==> src/rtl/bitlogic_arbiter.sv <==
// bitlogic_arbiter
//   Round-robin arbiter that shares one n-bit bitwise logic stage
//   (NAND/AND/OR/XOR) between two requesters, A and B.
//   Each accepted operation walks IDLE -> EXEC -> DONE.
//   The winner's opcode and operands are captured at the grant edge.
//   The result is computed from those captured values in EXEC.
//   It is visible from DONE onward and holds until the next DONE.
//
//   Optional feature: define BITLOGIC_OPCNT_EN to add op_count[15:0].
//   op_count is a saturating count of completed operations.
//
// Ports
//   clk            system clock, rising edge
//   rst            synchronous reset, active high
//   req_a/req_b    level requests, held by each requester until its done
//   op_a/op_b      opcode: 00 NAND, 01 AND, 10 OR, 11 XOR
//   x_a,y_a/x_b,y_b  operands, n bits each
//   gnt_a/gnt_b    owner of the unit, high in EXEC and DONE
//   done_a/done_b  one-cycle pulse in DONE; result valid for that owner
//   result         registered result
//   busy           state is not IDLE
//   op_count       (BITLOGIC_OPCNT_EN only) completed-operation count
//
// State table
//   state | meaning
//   IDLE  | sample requests; grant the winner and capture its operands
//   EXEC  | compute result from the captured operands; requests ignored
//   DONE  | pulse done to the owner; hand priority to the other side

module bitlogic_arbiter #(
  parameter int n = 4
) (
  input  logic         clk,
  input  logic         rst,
  input  logic         req_a,
  input  logic [1:0]   op_a,
  input  logic [n-1:0] x_a,
  input  logic [n-1:0] y_a,
  input  logic         req_b,
  input  logic [1:0]   op_b,
  input  logic [n-1:0] x_b,
  input  logic [n-1:0] y_b,
  output logic         gnt_a,
  output logic         gnt_b,
  output logic         done_a,
  output logic         done_b,
  output logic [n-1:0] result,
  output logic         busy
`ifdef BITLOGIC_OPCNT_EN
  ,
  output logic [15:0]  op_count
`endif
);

  typedef enum logic [1:0] {
    ST_IDLE = 2'd0,
    ST_EXEC = 2'd1,
    ST_DONE = 2'd2
  } state_t;

  // owner/priority encoding: 0 = requester A, 1 = requester B
  localparam logic SIDE_A = 1'b0;
  localparam logic SIDE_B = 1'b1;

  state_t         state, state_nxt;
  logic           owner, owner_nxt;
  logic           prio, prio_nxt;
  logic           sel_b;
  logic           cap_en;
  logic [1:0]     op_q;
  logic [n-1:0]   x_q;
  logic [n-1:0]   y_q;
  logic [1:0]     cap_op;
  logic [n-1:0]   cap_x;
  logic [n-1:0]   cap_y;
  logic [n-1:0]   result_q;

  function automatic logic [n-1:0] logic_fn(
    input logic [1:0]   op,
    input logic [n-1:0] x,
    input logic [n-1:0] y
  );
    logic [n-1:0] r;
    case (op)
      2'b00:   r = ~(x & y);
      2'b01:   r = x & y;
      2'b10:   r = x | y;
      default: r = x ^ y;
    endcase
    return r;
  endfunction

  always_comb begin
    state_nxt = state;
    owner_nxt = owner;
    prio_nxt  = prio;
    sel_b     = 1'b0;
    cap_en    = 1'b0;
    case (state)
      ST_IDLE: begin
        if (req_a || req_b) begin
          // a lone requester always wins; a tie goes to the priority holder
          sel_b     = (req_a && req_b) ? (prio == SIDE_B) : req_b;
          owner_nxt = sel_b;
          cap_en    = 1'b1;
          state_nxt = ST_EXEC;
        end
      end
      ST_EXEC: begin
        state_nxt = ST_DONE;
      end
      ST_DONE: begin
        prio_nxt  = ~owner;
        state_nxt = ST_IDLE;
      end
      default: begin
        state_nxt = ST_IDLE;
      end
    endcase
  end

  assign cap_op = sel_b ? op_b : op_a;
  assign cap_x  = sel_b ? x_b  : x_a;
  assign cap_y  = sel_b ? y_b  : y_a;

  always_ff @(posedge clk) begin
    if (rst) begin
      state    <= ST_IDLE;
      owner    <= SIDE_A;
      prio     <= SIDE_A;
      op_q     <= 2'b00;
      x_q      <= '0;
      y_q      <= '0;
      result_q <= '0;
    end else begin
      state <= state_nxt;
      owner <= owner_nxt;
      prio  <= prio_nxt;
      if (cap_en) begin
        op_q <= cap_op;
        x_q  <= cap_x;
        y_q  <= cap_y;
      end
      if (state == ST_EXEC) begin
        result_q <= logic_fn(op_q, x_q, y_q);
      end
    end
  end

  // Grants and done pulses decode straight from registered state.
  // That makes them glitch-free, and they drop on the same edge as a reset.
  assign busy   = (state != ST_IDLE);
  assign gnt_a  = busy && (owner == SIDE_A);
  assign gnt_b  = busy && (owner == SIDE_B);
  assign done_a = (state == ST_DONE) && (owner == SIDE_A);
  assign done_b = (state == ST_DONE) && (owner == SIDE_B);
  assign result = result_q;

`ifdef BITLOGIC_OPCNT_EN
  logic [15:0] op_cnt_q;

  // Counted on the edge that leaves DONE.
  // An operation aborted by reset never gets there, so it is never counted.
  always_ff @(posedge clk) begin
    if (rst) begin
      op_cnt_q <= 16'd0;
    end else if ((state == ST_DONE) && (op_cnt_q != 16'hFFFF)) begin
      op_cnt_q <= op_cnt_q + 16'd1;
    end
  end

  assign op_count = op_cnt_q;
`endif

endmodule

==> config.mk <==
export PLATFORM = asap7
export DESIGN_NAME = bitlogic_arbiter
export DESIGN_NICKNAME = d
export VERILOG_FILES = /design/src/rtl/bitlogic_arbiter.sv
export SDC_FILE = /design/constraint.sdc
export NUM_CORES = 1
export LEC_CHECK = 0
export BUFFER_PORTS_ARGS = -buffer_cell BUFx2_ASAP7_75t_R
export CAP_MARGIN = 20
export CELL_PAD_IN_SITES_DETAIL_PLACEMENT = 0
export CELL_PAD_IN_SITES_GLOBAL_PLACEMENT = 1
export CORE_MARGIN = 1
export CORE_UTILIZATION = 41
export CORNER = WC
export CTS_CLUSTER_DIAMETER = 10
export DETAILED_ROUTE_END_ITERATION = 10
export PLACE_DENSITY_LB_ADDON = 0.1
export RECOVER_POWER = 25
export SETUP_SLACK_MARGIN = 50.0
export SKIP_CTS_REPAIR_TIMING = 1
export SYNTH_ARGS = -nofsm -noshare
export SYNTH_HDL_FRONTEND = slang
export SYNTH_SLANG_ARGS = --single-unit
==> constraint.sdc <==
# times in ps, capacitances in fF
create_clock -name clk -period 400 [get_ports clk]
set_input_delay 0 -clock clk [delete_from_list [all_inputs] [get_ports clk]]
set_output_delay 0 -clock clk [all_outputs]
set_load 2 [all_outputs]
* After elaboration in Yosys (flattened, before gate mapping)
Cells that the tools add are included.
** Word-level totals
- Register bits after elaboration :: 18
- Input port bits :: 24
- Logic and storage cells :: 38
** Operators by class
- Eq/ne operators :: 5
- Muxes and demuxes :: 11
- Bitwise logic cells :: 5
- Reductions and logical operators :: 10
** Operators by type and width (number)
- $pmux W4 S3 :: 1
- $mux W4 :: 2
- $logic_and A1 B1 Y1 :: 5
- $mux W1 :: 5
- $and A4 B4 Y4 :: 1
- $eq A2 B1 Y1 const B :: 2
- $eq A2 B2 Y1 const B :: 2
- $logic_not A2 Y1 :: 2
- $mux W2 :: 2
- $not A4 Y4 :: 1
- $or A4 B4 Y4 :: 1
- $pmux W2 S2 :: 1
- $xor A4 B4 Y4 :: 1
- $ne A2 B2 Y1 const B :: 1
- $reduce_and A2 Y1 :: 1
- $reduce_bool A2 Y1 :: 1
- $logic_or A1 B1 Y1 :: 1
- $not A1 Y1 :: 1

* Logic depth before layout (Yosys ltp)
Gate-level depths: netlist (run 1).
- Depth after elaboration :: 5
- Mapped depth :: 6

* Least setup slack after synthesis (run 1)
Ideal clock, no wire load.
- Path kind :: reg2reg
- Start :: register state[1]
- End :: register x_q[2]
- Setup time :: 7.9 ps
- Data arrival time :: 322.0 ps
- Slack :: 70.0 ps
- Stages on the path, launching flop included :: 7
- Path buffers :: 2
- Period minus slack after synthesis :: 330.0 ps
- Cells stage by stage :: DFFHQNx1 > AND2x4 > AND3x4 > BUFx12f > AO21x1 > OA211x2 > BUFx6f
** Between the ends
- Cells in the longest elaborated chain, start to end :: 3
- Elaborated cells on any way between the ends :: 4
- Classes of those cells :: mux (3); reduce/logical (1)
** Ends and longest elaborated chain
- from (decl) :: RTL line 65 : state_t state, state_nxt;
- from (signal assigned) :: RTL line 136 : state <= state_nxt;
- $logic_not A2 Y1 * :: RTL line 99 : case (state)
- $mux W1 :: RTL line 99
- $mux W4 :: RTL line 123 : assign cap_x = sel_b ? x_b : x_a;
- to (signal assigned) :: RTL line 141 : x_q <= cap_x;
- to (decl) :: RTL line 71 : logic [n-1:0] x_q;
Mark *: on every way between the ends. The rest lies on a longest branch, timed or not.
A chain may end at the register's enable or synchronous reset.

* Final worst setup path (run 1)
- Start :: register state[1]
- End :: register x_q[3]
Same word-level chain as after synthesis.

==> flow_summary.yaml, run 1 <==
drt:
  wire_per_inst_um: 1.205
  postRouteAntennaNets: 0
  drt_wl_total_um: 247
  route.vias.total: 1098
  dr.first_iter.drc_count: 29
  dr.pass1.iters: 3
  drc: 0
  via_per_inst: 5.356
worst_setup_path:
  crit_end: "x_q[3]"
  crit_fanout: 18
  worst-r2r-cell-count: 5
  path_class: "reg -> reg"
  crit_arrival_ps: 377
  cp-startpoint: "state[1]"
  cp-end-kind: "register"
  reg2reg_to: "x_q[3]"
  rrSetupSlack_ps: 68
  r2r_start: "state[1]"
  critPathRequiredTime_ps: 445
  startpoint_type: "register"
yosys:
  ys_types: 21
  syn-cell-area_um2: 16.90
  syn_inst: 139
  yosysSeqAreaShare: 0.3106
  syn_nets: 163
  ys.warnings.count: 1
  ys_ff_latch: 18
  synth_flop_cell: "DFFHQNx1"
  async_flop_share: 0
  synth.avg_cell_area_um2: 0.1216
pwr:
  power.leakage_nw: 198.9
  peakVddDrop_v: 0.001598
  powerDensity_nw_per_um2: 5518
timing:
  finalSetupViolCount: 0
  hold_viol: 0
  min_period_ps: 332.2
  fin_crit_sh: 0.8306
  worst_pin_slew_ps: 140.2
  slew_headroom: 0.5620
  max_freq_mhz: 3010
  tns_ps: 0
  rsz0062_at_grt: "false"
  finClkSkew_ps: 4.767
  maxSlewViolCount: 0
  worst_hold_slack_ps: 3.710
floorplan:
  io_pins: 33
  num_rows: 23
  core_um2: 39.57
  start_util: 0.4270
  die_x_um: 8.419
  die_height_um: 8.419
  die_area_um2: 70.88
run:
  drv_cap: 0
placement:
  placed_cells: 196
  place_hpwl_um: 191.7
  place_congestion: 0.4664
  port_buffers: 32
final_layout:
  mostFrequentLayoutCell: "BUFx2"
  fin_nets: 185
  drive_above_1_share: 0.3962
  area_growth_pct: 10.79
  antenna_cells: 0
  fill_cells: 229
  fin_cells: 205
  most-common-layout-cells: "BUFx2, INVx1, DFFHQNx1"
clocking:
  htreeDepth: 1
  clockBufferDepth: 2
  clock-sinks: 18
  cts_buffers: 3
  root_buffer: "BUFx2"
  path_clk_slew_ps: 46
  cts_tree: "done"
  clkLatencyLatePin_ps: 65
worst_hold_path:
  worstHoldPathType: "in -> reg"
run_status:
  status: "completed"
grt:
  overflow: 0
  grt_pass1_wl_um: 409
  track_usage: 0.04620
  grt_pass1_vias: 1006
  grt_max_degree: 22
state kept, by name (all words and copies together) (netlist names):
signal,count
prio,1
result,4
op_q,2
y_q,4
owner,1
x_q,4
state,2
critical path, cell delays in order (launching register included):
cell	delay [ps]
DFFHQNx1	114
AND2x4	51
OAI21x1	23
BUFx6f	52
AO21x1	31
OA211x2	37
cell usage after synthesis (3+ instances only):
library cell	count	area [um^2]
DFFHQNx1	18	5.249
AO221x1	4	0.5832
AO21x1	11	0.9623
NOR2x1	11	0.9623
OR3x1	4	0.3499
OA211x2	14	1.633
AOI21x1	4	0.4666
AND3x1	3	0.2624
BUFx3	6	0.5249
AND2x2	4	0.3499
INVx1	19	0.8311
BUFx2	4	0.2916
NAND2x1	16	1.400
OAI21x1	5	0.5832
BUFx6f	10	1.458
routing by layer:
layer	vias to the layer above	wire, um	global-route usage
M1	486	-	-
M2	543	103	0.1020
M3	48	101	0.07365
M4	21	27	0.03061
M5	0	15	0.02520
M6	0	0	0
M7	-	0	0
per-stage QoR:
stage	worst slack [ps]	utilization	area [um^2]	total power [mW]
2_1_floorplan	70.04	-	16.90	0.08852
3_3_place_gp	77.08	0.4565	18.06	0.08601
3_5_place_dp	72.61	0.4565	18.06	0.08624
4_1_cts	65.32	0.4620	18.28	0.1033
5_1_grt	53.63	0.4731	18.72	0.1075
6_report	67.78	0.4731	18.72	0.1033
cell families (layout without fill, tap and decap cells):
logic type	count (synthesis)	in the layout	share of synthesized area
and+or+nand+nor	41	41	0.2269
buffers and inverters	41	61	0.2062
AOI/OAI and AO/OA	39	39	0.2563
DFF	18	18	0.3106
how the worst min path moves through the flow:
stage | from | to | slack (ps) | depth (start not counted)
after global placement | rst | prio | 29 | 2
final | y_a[2] | y_q[2] | 4 | 4
after global routing | y_a[1] | y_q[1] | 0.3 | 4
after floorplan | rst | prio | -5 | 1
after CTS | rst | prio | -52 | 2
after detailed placement | rst | prio | 28 | 2
layout make-up:
class	count	area (um^2)	share of cell area
Sequential cell	18	5.249	0.2804
Timing Repair Buffer	39	2.916	0.1558
Inverter	19	0.8311	0.04439
Multi-Input combinational cell	80	8.165	0.4361
Clock buffer	3	0.2187	0.01168
Tap cell	46	1.341	0.07165
power by group:
| part | switching, mW | internal, mW | leakage [nW] |
|---|---|---|---|
| combinational | 0.0136 | 0.0173 | 146 |
| clock | 0.0121 | 0.00608 | 2.83 |
| sequential | 0.00607 | 0.0480 | 50.3 |
| total | 0.0317 | 0.0714 | 199 |
Note: power is estimated with default switching activity, not from simulation.
==> inputs of run 2 (changes only) <==
--- a/config.mk
+++ b/config.mk
@@ -10,7 +10,7 @@
 export CELL_PAD_IN_SITES_DETAIL_PLACEMENT = 0
 export CELL_PAD_IN_SITES_GLOBAL_PLACEMENT = 1
 export CORE_MARGIN = 1
-export CORE_UTILIZATION = 41
+export CORE_UTILIZATION = 37
 export CORNER = WC
 export CTS_CLUSTER_DIAMETER = 10
 export DETAILED_ROUTE_END_ITERATION = 10
==> constraint.sdc (replaced) <==
# times in ps, capacitances in fF
create_clock -name clk -period 285 [get_ports clk]
set_input_delay 0 -clock clk [delete_from_list [all_inputs] [get_ports clk]]
set_output_delay 0 -clock clk [all_outputs]
set_load 2 [all_outputs]
==> run 2 against run 1 <==
  * The run now ends with negative setup slack unresolved
  * Worst setup slack got worse by 75 ps
  * Sequential power increased by 33%
  * Final cell count increased by 12%
  * Count of clock-buffer cells in the layout unchanged
  * Sequential cell count unchanged
  * Critical path depth unchanged
  * Utilization increased by 2.0 points
  * First-iteration DRC count decreased by 45%
  * Maximum frequency increased by 13%
  * Clock skew increased by 1.2 ps
==> flow_summary.yaml, run 2 (same netlist as run 1, synthesis figures left out) <==
placement:
  port_buffers: 32
  place_hpwl_um: 221.1
  placed_cells: 214
  place_congestion: 0.4855
  placed_area_um2: 19.48
drt:
  drt_wl_total_um: 295
  route.vias.total: 1172
  postRouteAntennaNets: 0
  m2Wirelength_um: 123
  dr.first_iter.drc_count: 16
  wire_per_inst_um: 1.283
  drc: 0
  dr_wl_m4_um: 18
  routed.top_layer: "M5"
  wl_m3_um: 134
  dr.pass1.iters: 3
  via_per_inst: 5.096
final_layout:
  multi_input_area_um2: 8.558
  most-common-layout-cells: "BUFx2, DFFHQNx1, INVx1"
  fin_cells: 230
  fill_cells: 260
  fin_nets: 208
  drive_above_1_share: 0.5000
  fin_util: 0.4926
  seq_area_um2: 5.249
  mostFrequentLayoutCell: "BUFx2"
  antenna_cells: 0
  design_area_um2: 21.37
  area_growth_pct: 26.49
clocking:
  clock-sinks: 18
  clockBufferDepth: 2
  path_clk_slew_ps: 48
  cts_tree: "done"
  htreeDepth: 1
  cts_buffers: 3
  root_buffer: "BUFx2"
  clkLatencyLatePin_ps: 66
pwr:
  powerDensity_nw_per_um2: 7453
  p_switching_mw: 0.04872
  p_seq_frac: 0.450
  swShare: 0.3058
  peakVddDrop_v: 0.001779
  pwr-share-clk: 0.162
  internal_power_mw: 0.1103
  p_comb_frac: 0.388
  power.leakage_nw: 254.0
run_status:
  status: "finished with violations"
  violations: "negative setup slack"
timing:
  slew_headroom: 0.5817
  finClkSkew_ps: 5.955
  worst_pin_slew_ps: 133.8
  finalSetupViolCount: 15
  tns_ps: -79.61
  worst_hold_slack_ps: 2.167
  hold_viol: 0
  min_period_ps: 292.7
  max_freq_mhz: 3416
  rsz0062_at_grt: "true"
  maxSlewViolCount: 0
  setup_ws_ps: -7.715
  fin_crit_sh: 1.027
worst_setup_path:
  critPathRequiredTime_ps: 351
  crit_arrival_ps: 358
  startpoint_type: "register"
  path_class: "reg -> reg"
  crit_fanout: 8
  cp-end-kind: "register"
grt:
  overflow: 0
  grt_max_degree: 22
  grt_pass1_wl_um: 454
  grt_pass1_vias: 1105
  track_usage: 0.04609
floorplan:
  core_um2: 43.39
  num_rows: 24
  die_area_um2: 76.70
  die_height_um: 8.758
  start_util: 0.3894
  die_x_um: 8.758
  io_pins: 33
run:
  drv_cap: 0
worst_hold_path:
  worstHoldPathType: "in -> reg"
-- run 2: changes by cell type in the layout (fill, tap and decap cells not counted), sizes merged --
cell  previous run  this run
AND3             4         5
BUF             42        64
-- run 2: path summary, 6_finish.rpt --
kind / endpoint / slack (ps) / from / depth (start not counted)
worst max register to register: x_q[3] / -8 / state[1] / 5
worst max-delay path: x_q[3] / -8 / state[1] / 5
worst min register to register: result[2] / 114 / result[2] / 2
worst min-delay path: y_q[1] / 2 / y_a[1] / 4
-- run 2: power groups by stage --
stage / logic (mW) / registers [mW] / clock network, mW
after floorplan: 0.0496 / 0.0754 / 0
after global placement: 0.0543 / 0.0740 / 0
after detailed placement: 0.0547 / 0.0741 / 0
after CTS: 0.0549 / 0.0717 / 0.0264
after global routing: 0.0653 / 0.0721 / 0.0282
final: 0.0618 / 0.0717 / 0.0258
-- run 2: per-layer routing --
metal  global-route usage  vias to the layer above
M7                      0                        -
M6                      0                        0
M5                0.02974                        0
M4                0.01769                       19
M3                0.08167                       42
M2                0.09856                      577
M1                      -                      534
-- run 2: metrics by stage --
step	power, mW	setup slack [ps]
after CTS	0.1530	-30.13
final	0.1593	-7.715
after floorplan	0.1249	-39.74
after global routing	0.1656	-17.06
after detailed placement	0.1288	-9.825
after global placement	0.1282	-6.108
-- run 2: cell type report --
class,instances,share of cell area
clock buffers,3,0.01023
inverters,19,0.04161
multi-input cells,81,0.4004
flip-flops and latches,18,0.2456
well taps,48,0.06548
repair buffers,61,0.2367
-- run 2: critical path, cell delays in order (launching register included) --
cell	delay (ps)
DFFHQNx1	93
AND2x4	44
OAI21x1	28
BUFx3	44
AO21x1	35
OA211x2	48
